[config.mk]
export PLATFORM = ihp-sg13g2
export DESIGN_NAME = wbu_fifo_arb_flat
export DESIGN_NICKNAME = d
export VERILOG_FILES = /design/src/rtl/wbu_pkg.sv /design/src/rtl/wbu_fifo_arb_if.sv /design/src/rtl/wbu_fill_ctr.sv /design/src/rtl/wbu_fifo_arb.sv /design/src/flat_wrapper.sv
export SDC_FILE = /design/constraint.sdc
export NUM_CORES = 1
export LEC_CHECK = 0
export ABC_CLOCK_PERIOD_IN_PS = 2800
export BUFFER_PORTS_ARGS = -buffer_cell sg13g2_buf_2
export CAP_MARGIN = 20
export CORE_ASPECT_RATIO = 1.1
export CORE_MARGIN = 20
export CORE_UTILIZATION = 54
export DETAILED_ROUTE_END_ITERATION = 6
export GPL_TIMING_DRIVEN = 0
export PLACE_DENSITY = 0.88
export SYNTH_ARGS = -nofsm -noshare
export SYNTH_HDL_FRONTEND = slang
export SYNTH_SLANG_ARGS = --single-unit
export TNS_END_PERCENT = 1
[constraint.sdc]
create_clock -name i_clk -period 2.8 [get_ports i_clk]
set_clock_uncertainty 0.15 [all_clocks]
set_input_delay 0.14 -clock i_clk [delete_from_list [all_inputs] [get_ports i_clk]]
set_output_delay 0.14 -clock i_clk [all_outputs]
set_load 0.01 [all_outputs]
[src/rtl/wbu_pkg.sv]
`default_nettype none
// +----------------------------------------------------------------------+
// | wbu_pkg : shared types and defaults for the wishbone-JTAG FIFO front  |
// | Rev 1.0                                                               |
// +----------------------------------------------------------------------+
package wbu_pkg;

  typedef enum logic [1:0] {
    ARB_IDLE  = 2'b00,
    ARB_OWN_A = 2'b01,
    ARB_OWN_B = 2'b10
  } arb_state_t;

  // Names the requester that won the most recent transfer
  typedef enum logic {
    RR_A = 1'b0,
    RR_B = 1'b1
  } rr_t;

  localparam int C_DEFAULT_BW     = 36;
  localparam int C_DEFAULT_LGFLEN = 10;

endpackage
`default_nettype wire

[src/rtl/wbu_fifo_arb_if.sv]
`default_nettype none
// +----------------------------------------------------------------------+
// | wbu_fifo_arb_if : requester, FIFO-write and occupancy signals         |
// | Rev 1.0                                                               |
// +----------------------------------------------------------------------+
interface wbu_fifo_arb_if
  import wbu_pkg::*;
#(
  parameter int BW     = C_DEFAULT_BW,
  parameter int LGFLEN = C_DEFAULT_LGFLEN
);
  logic              i_a_stb;
  logic [BW-1:0]     i_a_data;
  logic              i_a_last;
  logic              o_a_ready;
  logic              i_b_stb;
  logic [BW-1:0]     i_b_data;
  logic              i_b_last;
  logic              o_b_ready;
  logic              o_fifo_wr;
  logic [BW-1:0]     o_fifo_data;
  logic              i_fifo_rd;
  logic              i_fifo_empty_n;
  logic [LGFLEN:0]   o_fill;
  logic              o_full;
  logic              o_err;

  modport slave (
    input  i_a_stb, i_a_data, i_a_last, i_b_stb, i_b_data, i_b_last,
           i_fifo_rd, i_fifo_empty_n,
    output o_a_ready, o_b_ready, o_fifo_wr, o_fifo_data, o_fill, o_full, o_err
  );

  modport master (
    output i_a_stb, i_a_data, i_a_last, i_b_stb, i_b_data, i_b_last,
           i_fifo_rd, i_fifo_empty_n,
    input  o_a_ready, o_b_ready, o_fifo_wr, o_fifo_data, o_fill, o_full, o_err
  );
endinterface
`default_nettype wire

[src/rtl/wbu_fill_ctr.sv]
`default_nettype none
// +----------------------------------------------------------------------+
// | wbu_fill_ctr : saturating FIFO occupancy counter (0..FLEN)            |
// | Rev 1.0                                                               |
// +----------------------------------------------------------------------+
module wbu_fill_ctr
  import wbu_pkg::*;
#(
  parameter int LGFLEN = C_DEFAULT_LGFLEN
) (
  input  wire logic              i_clk,
  input  wire logic              i_reset,
  input  wire logic              i_inc,
  input  wire logic              i_dec,
  output logic     [LGFLEN:0]    o_fill,
  output logic                   o_full
);
  localparam logic [LGFLEN:0] C_FLEN = {1'b1, {LGFLEN{1'b0}}};
  localparam logic [LGFLEN:0] C_ONE  = {{LGFLEN{1'b0}}, 1'b1};

  logic [LGFLEN:0] r_fill;

  // Simultaneous inc and dec cancel; both directions guard against wrap
  always_ff @(posedge i_clk) begin
    if (i_reset)
      r_fill <= '0;
    else if (i_inc && !i_dec && (r_fill != C_FLEN))
      r_fill <= r_fill + C_ONE;
    else if (i_dec && !i_inc && (r_fill != '0))
      r_fill <= r_fill - C_ONE;
  end

  assign o_fill = r_fill;
  assign o_full = (r_fill == C_FLEN);
endmodule
`default_nettype wire

[src/rtl/wbu_fifo_arb.sv]
`default_nettype none
// +----------------------------------------------------------------------+
// | wbu_fifo_arb : round-robin two-requester writer for the codeword FIFO |
// | Optional packet lock: define WBUFIFO_ARB_LOCK_EN.   Rev 1.0           |
// +----------------------------------------------------------------------+
module wbu_fifo_arb
  import wbu_pkg::*;
#(
  parameter int BW     = C_DEFAULT_BW,
  parameter int LGFLEN = C_DEFAULT_LGFLEN
) (
  input  wire logic       i_clk,
  input  wire logic       i_reset,
  wbu_fifo_arb_if.slave   bus
);
  arb_state_t        r_state;
  arb_state_t        w_state_next;
  rr_t               r_rr;
  logic              w_grant_a;
  logic              w_grant_b;
  logic              w_ready_a;
  logic              w_ready_b;
  logic              w_acc_a;
  logic              w_acc_b;
  logic              w_full;
  logic [LGFLEN:0]   w_fill;
  logic              r_fifo_wr;
  logic [BW-1:0]     r_fifo_data;
  logic              r_err;

  always_ff @(posedge i_clk) begin
    if (i_reset)
      r_state <= ARB_IDLE;
    else
      r_state <= w_state_next;
  end

  always_comb begin
    w_grant_a    = bus.i_a_stb && (!bus.i_b_stb || (r_rr == RR_B));
    w_grant_b    = bus.i_b_stb && !w_grant_a;
    w_state_next = r_state;
`ifdef WBUFIFO_ARB_LOCK_EN
    // An owner keeps the grant even while its strobe is low
    case (r_state)
      ARB_OWN_A: begin
        w_grant_a = 1'b1;
        w_grant_b = 1'b0;
      end
      ARB_OWN_B: begin
        w_grant_a = 1'b0;
        w_grant_b = 1'b1;
      end
      default: ;
    endcase
`endif
    w_ready_a = w_grant_a && !w_full;
    w_ready_b = w_grant_b && !w_full;
    w_acc_a   = bus.i_a_stb && w_ready_a;
    w_acc_b   = bus.i_b_stb && w_ready_b;
`ifdef WBUFIFO_ARB_LOCK_EN
    case (r_state)
      ARB_IDLE: begin
        if (w_acc_a && !bus.i_a_last)
          w_state_next = ARB_OWN_A;
        else if (w_acc_b && !bus.i_b_last)
          w_state_next = ARB_OWN_B;
      end
      ARB_OWN_A: if (w_acc_a && bus.i_a_last) w_state_next = ARB_IDLE;
      ARB_OWN_B: if (w_acc_b && bus.i_b_last) w_state_next = ARB_IDLE;
      default:   w_state_next = ARB_IDLE;
    endcase
`else
    w_state_next = ARB_IDLE;
`endif
  end

`ifndef WBUFIFO_ARB_LOCK_EN
  logic w_unused;
  assign w_unused = ^{bus.i_a_last, bus.i_b_last, r_state};
`endif

  always_ff @(posedge i_clk) begin
    if (i_reset)
      r_rr <= RR_B;
    else if (w_acc_a)
      r_rr <= RR_A;
    else if (w_acc_b)
      r_rr <= RR_B;
  end

  always_ff @(posedge i_clk) begin
    if (i_reset) begin
      r_fifo_wr   <= 1'b0;
      r_fifo_data <= '0;
    end else begin
      r_fifo_wr <= w_acc_a || w_acc_b;
      if (w_acc_a)
        r_fifo_data <= bus.i_a_data;
      else if (w_acc_b)
        r_fifo_data <= bus.i_b_data;
    end
  end

  always_ff @(posedge i_clk) begin
    if (i_reset)
      r_err <= 1'b0;
    else if (bus.i_fifo_rd && !bus.i_fifo_empty_n)
      r_err <= 1'b1;
  end

  // Counting at accept time covers the word still in the output register
  wbu_fill_ctr #(
    .LGFLEN (LGFLEN)
  ) u_fill_ctr (
    .i_clk   (i_clk),
    .i_reset (i_reset),
    .i_inc   (w_acc_a || w_acc_b),
    .i_dec   (bus.i_fifo_rd && bus.i_fifo_empty_n),
    .o_fill  (w_fill),
    .o_full  (w_full)
  );

  assign bus.o_a_ready   = w_ready_a;
  assign bus.o_b_ready   = w_ready_b;
  assign bus.o_fifo_wr   = r_fifo_wr;
  assign bus.o_fifo_data = r_fifo_data;
  assign bus.o_fill      = w_fill;
  assign bus.o_full      = w_full;
  assign bus.o_err       = r_err;
endmodule
`default_nettype wire

[src/flat_wrapper.sv]
// flat-port wrapper written by rule: the top's interface ports become plain ports
module wbu_fifo_arb_flat import wbu_pkg::*;
#(
  parameter int BW     = C_DEFAULT_BW,
  parameter int LGFLEN = C_DEFAULT_LGFLEN
)
  (i_clk, i_reset, bus_i_a_stb, bus_i_a_data, bus_i_a_last, bus_i_b_stb, bus_i_b_data, bus_i_b_last, bus_i_fifo_rd, bus_i_fifo_empty_n, bus_o_a_ready, bus_o_b_ready, bus_o_fifo_wr, bus_o_fifo_data, bus_o_fill, bus_o_full, bus_o_err);
  wbu_fifo_arb_if #(.BW(BW), .LGFLEN(LGFLEN)) bus_i ();
  input  wire logic i_clk;
  input  wire logic i_reset;
  input wire logic [$bits(bus_i.i_a_stb)-1:0] bus_i_a_stb;
  input wire logic [$bits(bus_i.i_a_data)-1:0] bus_i_a_data;
  input wire logic [$bits(bus_i.i_a_last)-1:0] bus_i_a_last;
  input wire logic [$bits(bus_i.i_b_stb)-1:0] bus_i_b_stb;
  input wire logic [$bits(bus_i.i_b_data)-1:0] bus_i_b_data;
  input wire logic [$bits(bus_i.i_b_last)-1:0] bus_i_b_last;
  input wire logic [$bits(bus_i.i_fifo_rd)-1:0] bus_i_fifo_rd;
  input wire logic [$bits(bus_i.i_fifo_empty_n)-1:0] bus_i_fifo_empty_n;
  output wire logic [$bits(bus_i.o_a_ready)-1:0] bus_o_a_ready;
  output wire logic [$bits(bus_i.o_b_ready)-1:0] bus_o_b_ready;
  output wire logic [$bits(bus_i.o_fifo_wr)-1:0] bus_o_fifo_wr;
  output wire logic [$bits(bus_i.o_fifo_data)-1:0] bus_o_fifo_data;
  output wire logic [$bits(bus_i.o_fill)-1:0] bus_o_fill;
  output wire logic [$bits(bus_i.o_full)-1:0] bus_o_full;
  output wire logic [$bits(bus_i.o_err)-1:0] bus_o_err;
  assign bus_i.i_a_stb = bus_i_a_stb;
  assign bus_i.i_a_data = bus_i_a_data;
  assign bus_i.i_a_last = bus_i_a_last;
  assign bus_i.i_b_stb = bus_i_b_stb;
  assign bus_i.i_b_data = bus_i_b_data;
  assign bus_i.i_b_last = bus_i_b_last;
  assign bus_i.i_fifo_rd = bus_i_fifo_rd;
  assign bus_i.i_fifo_empty_n = bus_i_fifo_empty_n;
  assign bus_o_a_ready = bus_i.o_a_ready;
  assign bus_o_b_ready = bus_i.o_b_ready;
  assign bus_o_fifo_wr = bus_i.o_fifo_wr;
  assign bus_o_fifo_data = bus_i.o_fifo_data;
  assign bus_o_fill = bus_i.o_fill;
  assign bus_o_full = bus_i.o_full;
  assign bus_o_err = bus_i.o_err;
  wbu_fifo_arb #(.BW(BW), .LGFLEN(LGFLEN)) u_core (.i_clk(i_clk), .i_reset(i_reset), .bus(bus_i));
endmodule
[ihp-sg13g2_excerpts/config.mk]
# Excerpt of ihp-sg13g2/config.mk
# A value set with ?= is a default, which the design's own settings replace.
export DONT_USE_CELLS += \
sg13g2_lgcp_1 \
sg13g2_sighold \
sg13g2_slgcp_1 \
sg13g2_dfrbp_2
export IO_PLACER_V ?= Metal2
export IO_PLACER_H ?= Metal3
export CORE_MARGIN ?= 17.5
export PLACE_DENSITY ?= 0.65
export MIN_ROUTING_LAYER    ?= Metal2
export MAX_ROUTING_LAYER    ?= Metal5
[ihp-sg13g2_excerpts/tech.lef]
# Excerpt of ihp-sg13g2/lef/sg13g2_tech.lef
LAYER Metal1
  TYPE ROUTING ;
  DIRECTION HORIZONTAL ;
  PITCH 0.42 ;
  WIDTH 0.16 ;
END Metal1
LAYER Metal2
  TYPE ROUTING ;
  DIRECTION VERTICAL ;
  PITCH 0.48 ;
  WIDTH 0.20 ;
END Metal2
LAYER Metal3
  TYPE ROUTING ;
  DIRECTION HORIZONTAL ;
  PITCH 0.42 ;
  WIDTH 0.20 ;
END Metal3
LAYER Metal4
  TYPE ROUTING ;
  DIRECTION VERTICAL ;
  PITCH 0.48 ;
  WIDTH 0.20 ;
END Metal4
LAYER Metal5
  TYPE ROUTING ;
  DIRECTION HORIZONTAL ;
  PITCH 0.42 ;
  WIDTH 0.20 ;
END Metal5
# Excerpt of ihp-sg13g2/lef/sg13g2_stdcell.lef
SITE CoreSite
  CLASS CORE ;
  SIZE 0.48 BY 3.78 ;
END CoreSite
[ihp-sg13g2_excerpts/setRC.tcl]
# Excerpt of ihp-sg13g2/setRC.tcl
# kohm/um and pF/um, for estimates until the routed wires are extracted.
set_layer_rc -layer Metal2 -resistance 2.53519E-03 -capacitance 1.69121E-04
set_layer_rc -layer Metal3 -resistance 1.54329E-03 -capacitance 1.82832E-04
set_layer_rc -layer Metal4 -resistance 6.31424E-04 -capacitance 1.66454E-04
set_layer_rc -layer Metal5 -resistance 6.84051E-04 -capacitance 8.57431E-05
set_wire_rc -signal -resistance 2.07259E-03 -capacitance 1.73072E-04
set_wire_rc -clock -resistance 2.48603E-03 -capacitance 1.44812E-04
[ihp-sg13g2_excerpts/cells.lib]
/* Excerpt of the cell library that the flow read, with its values unchanged. It holds, for a
   selection of cell families, the type with the most total area after synthesis of the first run.
   It also covers part of the worst setup path after layout of the first run. Delay tables are given
   for some arcs of that path. Of an arc's conditions, only those that set its delay on the path are
   kept. Further tables are examples, with their first few index points only. Everything else is
   left out. */
/* ihp-sg13g2/lib/sg13g2_stdcell_typ_1p20V_25C.lib */
library (sg13g2_stdcell_typ_1p20V_25C) {
  delay_model : table_lookup;
  capacitive_load_unit (1,pf);
  leakage_power_unit : "1pW";
  time_unit : "1ns";
  voltage_unit : "1V";
  nom_temperature : 25;
  nom_voltage : 1.2;
  operating_conditions (sg13g2_stdcell_typ_1p20V_25C) {
    process : 1;
    temperature : 25;
    voltage : 1.2;
  }
  lu_table_template (TIMING_DELAY_7x7ds1) {
    variable_1 : input_net_transition;
    variable_2 : total_output_net_capacitance;
  }
  power_lut_template (passive_POWER_7x1ds1) {
    variable_1 : input_transition_time;
  }
  cell (sg13g2_a21oi_1) {
    area : 9.072;
    cell_leakage_power : 114.477;
    pin (Y) {
      direction : "output";
      function : "!((A1*A2)+B1)";
      max_capacitance : 0.3;
      timing () {
        related_pin : "B1";
        timing_sense : negative_unate;
        timing_type : combinational;
        when : "(A1 * !A2)";
        cell_rise (TIMING_DELAY_7x7ds1) {
          index_1 ("0.0186, 0.0966, 0.174, 0.3294, 0.6408, 1.263, 2.5074");
          index_2 ("0.001, 0.0234, 0.039, 0.0648, 0.108, 0.18, 0.3");
          values ( \
            "0.0442518, 0.177882, 0.26846, 0.41776, 0.667508, 1.08338, 1.7764", \
            "0.0714742, 0.213119, 0.303945, 0.453705, 0.703854, 1.11994, 1.81422", \
            "0.0880628, 0.246723, 0.338496, 0.488213, 0.738568, 1.15557, 1.84807", \
            "0.110441, 0.306734, 0.407092, 0.56081, 0.811394, 1.22783, 1.92065", \
            "0.141166, 0.397947, 0.520893, 0.695059, 0.958079, 1.3774, 2.0701", \
            "0.181362, 0.523613, 0.681658, 0.900786, 1.2082, 1.66193, 2.36418", \
            "0.233712, 0.687653, 0.901985, 1.1898, 1.58521, 2.13159, 2.91669" \
          );
        }
      }
    }
    pin (A1) {
      direction : "input";
      capacitance : 0.00301392;
    }
    pin (A2) {
      direction : "input";
      capacitance : 0.00304949;
    }
    pin (B1) {
      direction : "input";
      capacitance : 0.00287829;
    }
  }
  cell (sg13g2_dfrbpq_1) {
    area : 48.9888;
    cell_leakage_power : 510.516;
    pin (Q) {
      direction : "output";
      function : "IQ";
      max_capacitance : 0.3;
    }
    pin (CLK) {
      direction : "input";
      capacitance : 0.00276968;
      internal_power () {
        rise_power (passive_POWER_7x1ds1) {
          index_1 ("0.0186, 0.0966");
          values ( \
            "0.0110468, 0.0106605" \
          );
        }
      }
    }
    pin (D) {
      direction : "input";
      capacitance : 0.00141962;
    }
    pin (RESET_B) {
      direction : "input";
      capacitance : 0.00508666;
    }
    ff (IQ,IQN) {
      clear : "RESET_B'";
      clocked_on : "CLK";
      next_state : "D";
    }
  }
  cell (sg13g2_dlygate4sd3_1) {
    area : 16.3296;
    pin (X) {
      direction : "output";
      function : "A";
      max_capacitance : 0.3;
      timing () {
        related_pin : "A";
        timing_sense : positive_unate;
        timing_type : combinational;
        cell_rise (TIMING_DELAY_7x7ds1) {
          index_1 ("0.0186, 0.0966, 0.174, 0.3294, 0.6408, 1.263, 2.5074");
          index_2 ("0.001, 0.0234, 0.039, 0.0648, 0.108, 0.18, 0.3");
          values ( \
            "0.345051, 0.422955, 0.467798, 0.540285, 0.660611, 0.859992, 1.19218", \
            "0.385669, 0.463611, 0.508373, 0.581009, 0.70106, 0.900757, 1.23277", \
            "0.415674, 0.493533, 0.53849, 0.610883, 0.731079, 0.930462, 1.26296", \
            "0.461351, 0.539393, 0.584227, 0.656789, 0.776793, 0.976513, 1.30874", \
            "0.528205, 0.60632, 0.651133, 0.723748, 0.843957, 1.04332, 1.37549", \
            "0.623385, 0.701443, 0.746487, 0.818748, 0.938895, 1.13876, 1.4709", \
            "0.743936, 0.822147, 0.867085, 0.939523, 1.05976, 1.25922, 1.59155" \
          );
        }
      }
    }
    pin (A) {
      direction : "input";
      capacitance : 0.00150175;
    }
  }
  cell (sg13g2_inv_1) {
    area : 5.4432;
    cell_leakage_power : 63.0032;
    pin (Y) {
      direction : "output";
      function : "!(A)";
      max_capacitance : 0.3;
    }
    pin (A) {
      direction : "input";
      capacitance : 0.00286745;
    }
  }
  cell (sg13g2_o21ai_1) {
    area : 9.072;
    cell_leakage_power : 126.64;
    pin (Y) {
      direction : "output";
      function : "!((A1+A2)*B1)";
      max_capacitance : 0.3;
    }
    pin (A1) {
      direction : "input";
      capacitance : 0.00337155;
    }
    pin (A2) {
      direction : "input";
      capacitance : 0.0033406;
    }
    pin (B1) {
      direction : "input";
      capacitance : 0.00320963;
    }
  }
}
Word-level counts from Yosys, hierarchy flattened
Cells that the tools add are included.
{"block": "totals", "regBits": 50, "in_bits": 80, "output_inout_bits": 52, "word_cells": 38}
{"block": "classes", "n_addsub": 2, "n_eq_ne": 2, "n_mux": 6, "n_reduce_logical": 23}
{"op": "36-bit two-way mux", "n": 2}
{"op": "11-bit two-way mux", "n": 2}
{"op": "1-bit logical AND", "n": 12}
{"op": "11-bit by 1-bit adder with 11-bit output, second input constant", "n": 1}
{"op": "11-bit == test, second input constant", "n": 1}
{"op": "11-bit != test, second input constant", "n": 1}
{"op": "11-bit nonzero test", "n": 1}
{"op": "11-bit by 1-bit subtractor with 11-bit output, second input constant", "n": 1}
{"op": "1-bit logical NOT", "n": 6}
{"op": "2-bit nonzero test", "n": 2}
{"op": "1-bit logical OR", "n": 2}
{"op": "1-bit two-way mux", "n": 2}

Depth between registers and ports, before layout
Gate-level depths: netlist of the first run.
{"block": "depth", "depth_word": 13, "mapped_depth": 7, "mapped_depth_nobuf": 6}

Cells and area by module
Synthesis of the first run repeated with hierarchy kept, for this count alone.
{"block": "unflattened", "hier_cells": 318, "area_unflattened_um2": 5082.4}
{"mod": "wbu_fifo_arb", "instances": 1, "cells_per_inst": 224, "area_per_inst_um2": 3698.2, "seq_area_each_um2": 1910.6}
{"mod": "wbu_fill_ctr", "instances": 1, "cells_per_inst": 94, "area_per_inst_um2": 1384.2, "seq_area_each_um2": 538.9}

Worst setup path before layout of the first run
OpenSTA, ideal clock, no wires.
{"block": "synth_path", "path_type": "reg-to-reg", "startpoint": "reg u_core.u_fill_ctr.r_fill[3] (netlist: u_core.u_fill_ctr.o_fill[3])", "endpoint": "reg u_core.u_fill_ctr.r_fill[5] (netlist: u_core.u_fill_ctr.o_fill[5])", "setup_time_ns": 0.122, "arrival_time_ns": 1.107, "required_time_ns": 2.528, "setup_slack_ns": 1.421, "path_stages_with_launch": 6, "n_path_buf": 0, "synth_period_minus_slack_ns": 1.379, "path_cell_list": "dfrbpq_1 > nor4_2 > nand3_1 > mux2_2 > a22oi_1 > mux2_1"}
{"block": "synth_via", "elab_chain_len": 9, "elab_cells_between_ends": 19, "classes_between": "add/sub (2); eq/ne (2); mux (2); reduce/logical (13)"}
{"item": "start: declaration", "line_no": "wbu_fill_ctr.sv:21", "text": "logic [LGFLEN:0] r_fill;"}
{"item": "start signal: assignment", "line_no": "wbu_fill_ctr.sv:28", "text": "r_fill <= r_fill + C_ONE;"}
{"item": "start signal: assignment", "line_no": "wbu_fill_ctr.sv:30", "text": "r_fill <= r_fill - C_ONE;"}
{"item": "parallel branches: the longest is 9 deep, another holds 11-bit by 1-bit subtractor with 11-bit output"}
Several ways; the timed one is not identified. The select of a mux whose other input is x is not followed.
A chain may end at the register's enable or synchronous reset.

Worst setup path in the final report of the first run
{"block": "layout_path", "startpoint": "reg u_core.u_fill_ctr.r_fill[7] (netlist: u_core.u_fill_ctr.o_fill[7])", "endpoint": "reg u_core.r_fifo_data[11] (netlist: u_core.bus.o_fifo_data[11])"}
{"block": "layout_via", "elab_chain_len": 5, "elab_cells_between_ends": 8, "classes_between": "eq/ne (1); mux (1); reduce/logical (6)"}
{"item": "11-bit == test (*)", "line_no": "wbu_fill_ctr.sv:34", "text": "assign o_full = (r_fill == C_FLEN);"}
{"item": "1-bit logical NOT (*)", "line_no": "wbu_fifo_arb.sv:56, wbu_fifo_arb.sv:57"}
{"item": "1-bit logical AND, on equally long branches", "line_no": "wbu_fifo_arb.sv:56, wbu_fifo_arb.sv:57"}
{"item": "1-bit logical AND, on equally long branches", "line_no": "wbu_fifo_arb.sv:58, wbu_fifo_arb.sv:59"}
{"item": "36-bit two-way mux / 2-bit nonzero test (equally long branches)"}
{"item": "end signal: assignment", "line_no": "wbu_fifo_arb.sv:98", "text": "r_fifo_data <= bus.i_a_data;"}
{"item": "end signal: assignment", "line_no": "wbu_fifo_arb.sv:100", "text": "r_fifo_data <= bus.i_b_data;"}
{"item": "end: declaration", "line_no": "wbu_fifo_arb.sv:28", "text": "logic [BW-1:0] r_fifo_data;"}
Every way passes the cells marked *; elsewhere a longest branch is shown, timed or not.

Use of the excerpt's cells after synthesis of the first run
{"lib_cell": "dfrbpq_1", "n": 50, "total_area_um2": 2449.4}
{"lib_cell": "a21oi_1", "n": 109, "total_area_um2": 988.8}
{"lib_cell": "o21ai_1", "n": 37, "total_area_um2": 335.7}
{"lib_cell": "inv_1", "n": 41, "total_area_um2": 223.2}
{"lib_cell": "types not in the excerpt (26)", "n": 109, "total_area_um2": 1115.6}
{"lib_cell": "total", "n": 346, "total_area_um2": 5112.8}

Worst setup path after layout of the first run, arc by arc
Extracted parasitics: loads include the wires, and delays are computed at the effective capacitance, not at the whole load.
{"block": "layout_path_start", "path_type": "reg-to-reg", "launch_clock_arrival_ns": 0.2292}
{"lib_cell": "dfrbpq_1", "pins": "CLK->Q", "edge_in_out": "rise->fall", "wire_delay_in_ns": 0.0000, "input_transition_ns": 0.0498, "fanout": 2, "output_load_pF": 0.0096, "arc_delay_ns": 0.1902, "out_arrival_ns": 0.4194}
{"lib_cell": "buf_1", "pins": "A->X", "edge_in_out": "fall->fall", "wire_delay_in_ns": 0.0001, "input_transition_ns": 0.0381, "fanout": 8, "output_load_pF": 0.0359, "arc_delay_ns": 0.1441, "out_arrival_ns": 0.5636}
{"lib_cell": "nor3_1", "pins": "A->Y", "edge_in_out": "fall->rise", "wire_delay_in_ns": 0.0003, "input_transition_ns": 0.1163, "fanout": 2, "output_load_pF": 0.0126, "arc_delay_ns": 0.2112, "out_arrival_ns": 0.7752}
{"lib_cell": "nand4_1", "pins": "A->Y", "edge_in_out": "rise->fall", "wire_delay_in_ns": 0.0002, "input_transition_ns": 0.1923, "fanout": 3, "output_load_pF": 0.0123, "arc_delay_ns": 0.2077, "out_arrival_ns": 0.9831}
{"lib_cell": "nand3_1", "pins": "B->Y", "edge_in_out": "fall->rise", "wire_delay_in_ns": 0.0002, "input_transition_ns": 0.1829, "fanout": 1, "output_load_pF": 0.0040, "arc_delay_ns": 0.0867, "out_arrival_ns": 1.0700}
{"lib_cell": "buf_2", "pins": "A->X", "edge_in_out": "rise->rise", "wire_delay_in_ns": 0.0000, "input_transition_ns": 0.0635, "fanout": 2, "output_load_pF": 0.0105, "arc_delay_ns": 0.0922, "out_arrival_ns": 1.1622}
{"lib_cell": "buf_1", "pins": "A->X", "edge_in_out": "rise->rise", "wire_delay_in_ns": 0.0000, "input_transition_ns": 0.0339, "fanout": 8, "output_load_pF": 0.0438, "arc_delay_ns": 0.1784, "out_arrival_ns": 1.3407}
{"lib_cell": "buf_2", "pins": "A->X", "edge_in_out": "rise->rise", "wire_delay_in_ns": 0.0007, "input_transition_ns": 0.1832, "fanout": 3, "output_load_pF": 0.0193, "arc_delay_ns": 0.1489, "out_arrival_ns": 1.4903}
{"lib_cell": "buf_2", "pins": "A->X", "edge_in_out": "rise->rise", "wire_delay_in_ns": 0.0001, "input_transition_ns": 0.0543, "fanout": 8, "output_load_pF": 0.0502, "arc_delay_ns": 0.1482, "out_arrival_ns": 1.6385}
{"lib_cell": "o21ai_1", "pins": "A2->Y", "edge_in_out": "rise->fall", "wire_delay_in_ns": 0.0007, "input_transition_ns": 0.1091, "fanout": 1, "output_load_pF": 0.0074, "arc_delay_ns": 0.0958, "out_arrival_ns": 1.7350}
{"lib_cell": "dlygate4sd3_1", "pins": "A->X", "edge_in_out": "fall->fall", "wire_delay_in_ns": 0.0001, "input_transition_ns": 0.0613, "fanout": 1, "output_load_pF": 0.0043, "arc_delay_ns": 0.3940, "out_arrival_ns": 2.1292}
{"lib_cell": "a21oi_1", "pins": "B1->Y", "edge_in_out": "fall->rise", "wire_delay_in_ns": 0.0000, "input_transition_ns": 0.0405, "fanout": 1, "output_load_pF": 0.0035, "arc_delay_ns": 0.0668, "out_arrival_ns": 2.1960}
{"lib_cell": "dlygate4sd3_1", "pins": "A->X", "edge_in_out": "rise->rise", "wire_delay_in_ns": 0.0000, "input_transition_ns": 0.0597, "fanout": 1, "output_load_pF": 0.0027, "arc_delay_ns": 0.3724, "out_arrival_ns": 2.5684}
{"block": "layout_capture", "arrival_time_ns": 2.5684, "required_time_ns": 2.7747, "setup_slack_ns": 0.2063}

==> results of run 1 <==
## cells in the final DEF, fill, tap and decap left out, types with 7 or more instances in the layout
cell type	instances
dfrbpq_1	50
buf_4	10
dlygate4sd3_1	76
nor2_1	16
a21oi_1	109
buf_1	43
buf_2	142
mux2_1	8
o21ai_1	37
nor2b_1	7
and2_1	7
tiehi	50
inv_1	47
## through the flow
step                area [µm²]  utilization (%)  setup slack (ps)  instances
CTS                       8250             91.1               201        644
detailed placement        6850             75.6               918        553
global placement          6640             73.3              1230        524
finish                    8270             91.3               206        646
global route              8270             91.3              77.0        646
floorplan                 5470                -              1420        395
## power groups by stage
stage / Combinational (mW) / Clock, mW / Sequential, mW
after floorplan: 0.108 / 0 / 1.06
after global placement: 0.215 / 0 / 1.05
after detailed placement: 0.235 / 0 / 1.05
after CTS: 0.316 / 0.295 / 1.03
after global routing: 0.367 / 0.329 / 1.04
final: 0.345 / 0.308 / 1.04
## critical path, stage by stage (launching register included)
cell and delay [ps]:
dfrbpq_1 190, buf_1 140, nor3_1 210, nand4_1 210
nand3_1 90, buf_2 90, buf_1 180, buf_2 150
buf_2 150, o21ai_1 100, dlygate4sd3_1 390, a21oi_1 70
dlygate4sd3_1 370
## final cells by class
type | instances | area [µm²] | area share (%)
tie cells | 50 | 363 | 4.39
flip-flops and latches | 50 | 2450 | 29.6
clock buffers | 9 | 131 | 1.58
multi-input cells | 227 | 2190 | 26.5
repair buffers | 236 | 2640 | 31.9
clock inverters | 6 | 32.7 | 0.395
inverters | 41 | 223 | 2.70
plain buffers | 27 | 241 | 2.92
## per-layer routing
| metal | vias to the layer above | wire length (µm) | track usage (%) |
|---|---|---|---|
| Metal4 | 5 | 2660 | 3.68 |
| Metal1 | 1784 | - | - |
| Metal2 | 1836 | 9510 | 38.7 |
| Metal3 | 355 | 7110 | 17.1 |
| Metal5 | - | 18 | 0 |
## logic make-up (layout without fill, tap and decap cells)
logic type / count (synthesis) / in the layout / share of synthesized area (%)
DFF: 50 / 50 / 47.9
AOI/OAI and AO/OA: 156 / 156 / 28.3
xor gates and xnor gates: 3 / 3 / 0.852
buffers and inverters: 68 / 319 / 9.08
muxes: 9 / 9 / 3.23
other: 1 / 50 / 0.142
and+or+nand+nor: 59 / 59 / 10.5
## timing repair
item                                   4_1_cts  5_1_grt
endpoints found under the hold margin       39        0
hold buffers                                76        0
setup endpoints to repair                    0        1
setup buffers                                0        2
gates resized for setup                      0        1
## worst paths after layout
check / startpoint / endpoint / slack (ps) / cells after the start
setup / recovery: u_core.u_fill_ctr.o_fill[7]$_SDFFE_PP0P_ / u_core.bus.o_fifo_data[11]$_SDFFE_PP0P_ / 210 / 12
hold / removal: bus_i_b_stb / u_core.bus.o_fifo_wr$_SDFF_PP0_ / 160 / 5
setup reg to reg: u_core.u_fill_ctr.o_fill[7]$_SDFFE_PP0P_ / u_core.bus.o_fifo_data[11]$_SDFFE_PP0P_ / 210 / 12
hold reg to reg: u_core.u_fill_ctr.o_fill[2]$_SDFFE_PP0P_ / u_core.u_fill_ctr.o_fill[2]$_SDFFE_PP0P_ / 240 / 2
## state kept, by name, summed over array words and instances, names as in the netlist
register and cells:
u_core.bus.o_err 1, u_core.r_rr 1, u_core.bus.o_fifo_wr 1, u_core.u_fill_ctr.o_fill 11, u_core.bus.o_fifo_data 36
==> reports/metrics.cfg, run 1 <==
[place]
gp_congestion=0.590
io_buffer_count=129
dp_hpwl_mm=11.5

[final_layout]
nets=722
syn_to_final_growth_pct=61.7
filler_cell_count=249
layout-drive-gt1-share_pct=24.1
diodes=0

[logic_synthesis]
synth-main-ff-cell=dfrbpq_1
synth_common_cells=109 x a21oi_1, 50 x dfrbpq_1, 41 x inv_1
syn_area_per_cell_um2=14.8
synthTopCellsByArea=dfrbpq_1 48%, a21oi_1 19%, o21ai_1 6.6%
synth.distinct_cells=30
yosysTopAreaCell=dfrbpq_1
ys_seq_area_share_pct=47.9
synthCells=346
syn_area_um2=5110
synth_most_common_cell=a21oi_1
ys_ff_latch=50
yosys_warnings=1
yosys.area.top_type_share_pct=47.9

[floorplanning]
die_x_um=133
tapCellCount=0
dieArea_um2=18900
core_um2=9060
die_h_um=142
io_pins=132
start_util_pct=56.5
fp-row-count=26

[routing]
drc=0
ant_nets=0
post_drt_wl_per_cell_um=29.9
drtIter0Drc=488
wl_mm=19.3
viasPerCell=6.16
num_vias=3980
drt_first_pass_iters=5

[worst_setup_path]
arrival_ps=2570
required_ps=2770
critPathCaptureType=register
cp-start-kind=register
path_max_fanout=8
worstSetupPathType=reg -> reg

[global_route]
grt_overflow=0
antenna_found_initial=0
grt_max_degree=9
grt_pass1_vias=3680
grt_use_total_pct=14.0
grt_pass1_wl_mm=28.1

[sta]
fin_setup_tns_ps=0
hold_ws_ps=165
finalCritPeriodShare_pct=92.6
hold_viol=0
fmax_mhz=386
relSlewSlack_pct=87.1
drv_fanout=0
finalMaxSlewViolations=0
rsz0062_at_grt=no
setup_viol=0
worst_pin_slew_ps=324
min_period_ps=2590

[worst_hold_path]
hp-class=in -> reg

[power]
seqPwrFrac_pct=61.4
p_int_mw=1.32
power_density_nw_per_um2=204
peakVddDrop_v=0.00249
swShare_pct=22.0
p_sw_mw=0.371
p_total_mw=1.69
p_leak_nw=135
combPwrFrac_pct=20.4
p_clk_share_pct=18.2

[cts]
clock_path_buffers=2
clockRootBuffer=buf_4
cts_buffers=9
clock_sinks=50
htreeDepth=3
cts_tree=done
clock_latency_ps=230
path_clk_slew_ps=60

[outcome]
status=completed

[flow_run]
max-cap-violations=0

No activity file was read; power rests on OpenSTA's default activity.
==> inputs of run 2 (changes only) <==
Settings changed: ABC_AREA set to 1.
==> reports/metrics.cfg, run 2 <==
[power]
p_sw_mw=0.466  ; +25%
p_leak_nw=164  ; +21%
seqPwrFrac_pct=59.5  ; -1.9 points
p_int_mw=1.42  ; +7.3%
peakVddDrop_v=0.00384  ; +54%
combPwrFrac_pct=25.3  ; +4.9 points
p_clk_share_pct=15.3  ; -2.9 points
swShare_pct=24.8  ; +2.8 points
power_density_nw_per_um2=257  ; +26%

[routing]
num_vias=3148  ; -21%
wl_metal3_mm=5.41  ; -24%
drt_first_pass_iters=4  ; -1
viasPerCell=5.19  ; -16%
ant_nets=0  ; unchanged
post_drt_wl_per_cell_um=22.7  ; -24%
wl_metal4_um=577  ; -78%
drc=0  ; unchanged
top_layer_used=Metal4
wl_mm=13.7  ; -29%
wl_metal2_mm=7.75  ; -18%
drtIter0Drc=188  ; -61%

[logic_synthesis]
synthCells=378  ; +9.2%
yosys.area_share.simple_pct=34.5  ; +24 points
synth_comb_area_leader=simple AND/OR/NAND/NOR gates
synth-main-ff-cell=dfrbpq_1
ys_seq_area_share_pct=46.6  ; -1.3 points
syn_area_um2=5260  ; +2.8%
yosys.area.top_type_share_pct=46.6  ; -1.3 points
synth-xor-area-share_pct=1.10  ; +0.25 points
synth-compound-area-share_pct=12.0  ; -16 points
muxShareOfSynthArea_pct=0  ; -3.2 points
synthTopCellsByArea=dfrbpq_1 47%, nand2b_1 13%, a21oi_1 8.6%
ys_ff_latch=50  ; unchanged
synth_common_cells=74 x nand2b_1, 58 x nand2_1, 50 x a21oi_1, 50 x dfrbpq_1, 50 x nand3_1
yosysTopAreaCell=dfrbpq_1
synth_most_common_cell=nand2b_1
synth.distinct_cells=22  ; -27%
yosys_warnings=1  ; unchanged
syn_area_per_cell_um2=13.9  ; -5.9%

[final_layout]
nets=682  ; -5.5%
mostFrequentLayoutCells=129 x buf_2, 74 x nand2b_1, 58 x nand2_1
layout-drive-gt1-share_pct=25.1  ; +0.93 points
final_common_cell=buf_2
syn_to_final_growth_pct=39.0
largest_reg_flops=36  ; unchanged
diodes=0  ; unchanged

[worst_setup_path]
r2r-end=u_core.u_fill_ctr.o_fill[8]$_SDFFE_PP0P_
path_max_fanout=8  ; unchanged
worst-path-buf-inv=3  ; -4
r2r-start=u_core.u_fill_ctr.o_fill[0]$_SDFFE_PP0P_
cp-start-kind=register
path_cells=nor2_1 > nand3_1 > nor2_2 > nand2_1 > o21ai_1 > buf_2 > nor2_2 > buf_4 > buf_1 > nor2_2 > a21oi_2 > nand2_2 > nand3_1 > nand2_1 > nand3_1 > nand2_1 > nand3_1 > nand2_2 > nand2_1 > o21ai_1 > nand2_1 > nand2_1 > nor2_1
max_stage_delay_ps=250  ; -140 ps
worstSetupPathType=reg -> reg
cpMostUsedCell=nand2_1
rr_worst_depth=23  ; +11
r2r_slack_ps=300  ; +90 ps
critPathCaptureType=register
crit_family=simple AND/OR/NAND/NOR gates
arrival_ps=2480  ; -90 ps
crit_slowest_cell=dfrbpq_1
required_ps=2770  ; about the same

[cts]
clock_path_buffers=2  ; unchanged
cts.hold.buffers_added=10  ; -87%
clock_sinks=50  ; unchanged
clockRootBuffer=buf_4
postCtsSetupRepairBufs=0  ; unchanged
htreeDepth=3  ; unchanged
path_clk_slew_ps=50  ; about the same
cts_buffers=9  ; unchanged
cts_tree=done
clock_latency_ps=230  ; about the same
cts_resized=0  ; unchanged

[sta]
worst_pin_slew_ps=265  ; -59.1 ps
rsz0062_at_grt=no
finalCritPeriodShare_pct=89.5  ; -3.2 points
fin_ws_ps=295  ; +89.0 ps
fin_setup_tns_ps=0  ; unchanged
min_period_ps=2500  ; -89.0 ps
setup_viol=0  ; unchanged
drv_fanout=0  ; unchanged
hold_ws_ps=16.0  ; -149 ps
fmax_mhz=399  ; +3.6%
relSlewSlack_pct=89.4  ; +2.4 points
hold_viol=0  ; unchanged
finalMaxSlewViolations=0  ; unchanged

[place]
io_buffer_count=128  ; -0.78%
dp_hpwl_mm=11.5  ; +0.23%
gp_congestion=0.540  ; -8.4%
place_ws_ps=339  ; -579 ps

[floorplanning]
die_h_um=143  ; +1.0%
tapCellCount=0  ; unchanged
core_um2=9200  ; +1.6%
die_x_um=134  ; +0.99%
io_pins=132  ; unchanged
dieArea_um2=19200  ; +2.0%
fp-row-count=26  ; unchanged
start_util_pct=57.2  ; +0.71 points

[worst_hold_path]
hp-class=in -> reg
whs_path_depth=4  ; -1
hold_start=bus_i_a_data[33]
whs_endpoint=u_core.bus.o_fifo_data[33]$_SDFFE_PP0P_

[outcome]
status=completed

[global_route]
grt_pass1_wl_mm=21.0  ; -25%
grt_overflow=0  ; unchanged
grt_use_total_pct=9.97  ; -4.0 points
grt_pass1_vias=3178  ; -14%
antenna_found_initial=0  ; unchanged
grt_max_degree=9  ; unchanged

[flow_run]
max-cap-violations=0  ; unchanged

[run 2: changes by cell type after synthesis, moves of 8 or more]
cell      change
a21oi_1      -59
buf_2        -11
inv_1        -24
mux2_1        -8
nand2_1      +52
nand2b_1     +73
nand3_1      +45
o21ai_1      -25
[run 2: cell type report]
type	count	area, µm²
repair buffers	164	1530
plain buffers	23	183
clock buffers	9	131
tie cells	50	363
fillers	421	1890
multi-input cells	284	2500
flip-flops and latches	50	2450
inverters	20	114
clock inverters	6	32.7
[run 2: power by group through the flow]
stage	clock, mW	combinational, mW	sequential [mW]
final	0.288	0.475	1.12
after CTS	0.295	0.471	1.12
after global routing	0.320	0.526	1.12
after detailed placement	0	0.459	1.13
after floorplan	0	0.253	1.14
after global placement	0	0.427	1.13
[run 2: worst max path at each step]
| stage | end | depth (start not counted) | slack, ps | start |
|---|---|---|---|---|
| after floorplan | u_core.u_fill_ctr.o_fill[8]$_SDFFE_PP0P_ | 22 | 810 | u_core.u_fill_ctr.o_fill[0]$_SDFFE_PP0P_ |
| after global placement | u_core.u_fill_ctr.o_fill[8]$_SDFFE_PP0P_ | 22 | 590 | u_core.u_fill_ctr.o_fill[0]$_SDFFE_PP0P_ |
| after detailed placement | u_core.u_fill_ctr.o_fill[8]$_SDFFE_PP0P_ | 23 | 340 | u_core.u_fill_ctr.o_fill[0]$_SDFFE_PP0P_ |
| after CTS | u_core.u_fill_ctr.o_fill[8]$_SDFFE_PP0P_ | 23 | 320 | u_core.u_fill_ctr.o_fill[0]$_SDFFE_PP0P_ |
| after global routing | u_core.u_fill_ctr.o_fill[8]$_SDFFE_PP0P_ | 23 | 60 | u_core.u_fill_ctr.o_fill[0]$_SDFFE_PP0P_ |
| final | u_core.u_fill_ctr.o_fill[8]$_SDFFE_PP0P_ | 23 | 300 | u_core.u_fill_ctr.o_fill[0]$_SDFFE_PP0P_ |
[run 2: cells by family after synthesis]
group | after synthesis
compound gates | 67
xor+xnor | 4
buf+inv | 43
flops | 50
other cells | 1
simple gates | 213
[run 2: tightest hold or removal path: stages]
cell	delay, ps
buf_2	50
nand2b_1	70
nand3_1	50
a21oi_1	50
[run 2: layer usage]
| layer | global-route usage (%) | up-vias |
|---|---|---|
| Metal1 | - | 1680 |
| Metal2 | 28.2 | 1386 |
| Metal3 | 13.6 | 82 |
| Metal4 | 0.151 | 0 |
| Metal5 | 0 | - |
[run 2: stage by stage]
stage | cell area (µm²) | utilization (%) | power [mW] | std cells
final | 7310 | 79.4 | 1.88 | 606
after global routing | 7310 | 79.4 | 1.97 | 606
after CTS | 7280 | 79.1 | 1.88 | 604
after detailed placement | 6950 | 75.5 | 1.59 | 579
after global placement | 6770 | 73.6 | 1.56 | 555
after floorplan | 5610 | - | 1.40 | 427
==> inputs of run 3 (changes only) <==
Settings changed: GPL_TIMING_DRIVEN 0 to not set.
==> reports/metrics.cfg, run 3 (synthesized netlist as in run 2, its figures left out) <==
[outcome]
status=completed

[place]
dpl_cell_area_um2=6840  ; -1.6%
dp_hpwl_mm=10.9  ; -5.4%
gp_congestion=0.545  ; +0.78%
place_ws_ps=611  ; +272 ps
io_buffer_count=129  ; +0.78%

[sta]
hold_viol=0  ; unchanged
finalCritPeriodShare_pct=79.3  ; -10 points
fin_ws_ps=579  ; +283 ps
finalMaxSlewViolations=0  ; unchanged
drv_fanout=0  ; unchanged
fmax_mhz=450  ; +13%
relSlewSlack_pct=86.2  ; -3.2 points
rsz0062_at_grt=no
hold_ws_ps=10.2  ; -5.79 ps
fin_setup_tns_ps=0  ; unchanged
worst_pin_slew_ps=347  ; +81.4 ps
min_period_ps=2220  ; -283 ps
setup_viol=0  ; unchanged

[worst_setup_path]
worstSetupPathType=reg -> reg
crit_family=simple AND/OR/NAND/NOR gates
max_stage_delay_ps=250  ; about the same
critPathCaptureType=register
path_cells=nor2_1 > nand3_1 > nor2_2 > nand2_1 > o21ai_1 > nor2_2 > inv_2 > nor2_1 > nor2_1 > nand3_1 > nand2_1 > nand3_1 > nand2_1 > nand3_1 > nand3_1 > nand3_1 > nand2_1 > nor2b_1
crit_slowest_cell=dfrbpq_1
cpMostUsedCell=nand3_1
cp-start-kind=register
worst-path-buf-inv=1  ; -2
required_ps=2760  ; about the same
path_max_fanout=7  ; -1
arrival_ps=2180  ; -300 ps

[global_route]
grt_overflow=0  ; unchanged
grt_pass1_wl_mm=19.2  ; -8.2%
grt_use_total_pct=9.09  ; -0.88 points
grt_pass1_vias=2997  ; -5.7%
grt_max_degree=9  ; unchanged
antenna_found_initial=0  ; unchanged

[final_layout]
regArea_um2=2450  ; unchanged
nets=662  ; -2.9%
multi_input_area_um2=2500  ; unchanged
diodes=0  ; unchanged
final_common_cell=buf_2
filler_cell_count=444  ; +5.5%
largest_reg_flops=36  ; unchanged
finalInstanceArea_um2=7090  ; -3.1%
layout-drive-gt1-share_pct=25.6  ; +0.51 points
syn_to_final_growth_pct=34.7
mostFrequentLayoutCells=129 x buf_2, 74 x nand2b_1, 58 x nand2_1

[power]
peakVddDrop_v=0.00328  ; -15%
p_int_mw=1.40  ; -1.2%
combPwrFrac_pct=24.2  ; -1.1 points
p_clk_share_pct=15.2  ; about the same
seqPwrFrac_pct=60.6  ; +1.1 points
p_leak_nw=172  ; +4.9%
p_sw_mw=0.448  ; -3.8%
power_density_nw_per_um2=261  ; +1.2%
swShare_pct=24.3  ; -0.49 points

[routing]
post_drt_wl_per_cell_um=21.9  ; -3.5%
wl_metal3_mm=5.12  ; -5.2%
wl_metal2_mm=7.35  ; -5.2%
drt_first_pass_iters=4  ; unchanged
top_layer_used=Metal4
num_vias=2993  ; -4.9%
wl_metal4_um=343  ; -41%
ant_nets=0  ; unchanged
drtIter0Drc=167  ; -11%
wl_mm=12.8  ; -6.7%
drc=0  ; unchanged
viasPerCell=5.11  ; -1.7%

[floorplanning]
start_util_pct=57.2  ; unchanged
fp-row-count=26  ; unchanged
dieArea_um2=19200  ; unchanged
tapCellCount=0  ; unchanged
die_x_um=134  ; unchanged
die_h_um=143  ; unchanged
core_um2=9200  ; unchanged
io_pins=132  ; unchanged

[cts]
clock_path_buffers=2  ; unchanged
postCtsSetupRepairBufs=0  ; unchanged
cts_resized=0  ; unchanged
clock_sinks=50  ; unchanged
cts.hold.buffers_added=5  ; -5
path_clk_slew_ps=50  ; about the same
clockRootBuffer=buf_4
cts_buffers=9  ; unchanged
htreeDepth=3  ; unchanged
cts_tree=done
clock_latency_ps=230  ; about the same

[worst_hold_path]
hp-class=in -> reg

[flow_run]
max-cap-violations=0  ; unchanged

[run 3: worst min-delay path, stage by stage]
cell	delay [ps]
buf_2	50
nand2b_1	70
nand3_1	40
a21oi_1	50
[run 3: cell type report]
| cell class | instances | area share [%] |
|---|---|---|
| Timing Repair Buffer | 167 | 21.0 |
| Clock inverter | 6 | 0.461 |
| Tie cell | 50 | 5.12 |
| Sequential cell | 50 | 34.6 |
| Multi-Input combinational cell | 284 | 35.3 |
| Inverter | 20 | 1.61 |
| Clock buffer | 9 | 1.84 |
[run 3: worst paths after layout]
kind	slack [ps]	startpoint	end	cells after the start
setup / recovery	580	u_core.u_fill_ctr.o_fill[0]$_SDFFE_PP0P_	u_core.u_fill_ctr.o_fill[10]$_SDFFE_PP0P_	18
hold / removal	10	bus_i_b_data[34]	u_core.bus.o_fifo_data[34]$_SDFFE_PP0P_	4
setup reg to reg	580	u_core.u_fill_ctr.o_fill[0]$_SDFFE_PP0P_	u_core.u_fill_ctr.o_fill[10]$_SDFFE_PP0P_	18
hold reg to reg	160	u_core.bus.o_fifo_data[13]$_SDFFE_PP0P_	u_core.bus.o_fifo_data[13]$_SDFFE_PP0P_	2
[run 3: power groups by stage]
stage / Sequential, mW / Combinational [mW] / Clock, mW
2_1_floorplan: 1.14 / 0.253 / 0
3_3_place_gp: 1.13 / 0.427 / 0
3_5_place_dp: 1.13 / 0.443 / 0
4_1_cts: 1.12 / 0.449 / 0.288
5_1_grt: 1.13 / 0.497 / 0.310
6_report: 1.12 / 0.447 / 0.280
[run 3: layer usage]
metal   vias to the layer above  GRT usage [%]
Metal2                     1308           25.4
Metal4                        0          0.303
Metal3                       52           12.5
Metal1                     1633              -
Metal5                        -              0
[run 3: per-stage QoR]
step | util (%) | cells | power, mW
finish | 77.0 | 586 | 1.85
global route | 77.0 | 586 | 1.93
CTS | 77.0 | 586 | 1.86
detailed placement | 74.4 | 566 | 1.58
global placement | 74.4 | 566 | 1.55
floorplan | - | 427 | 1.40
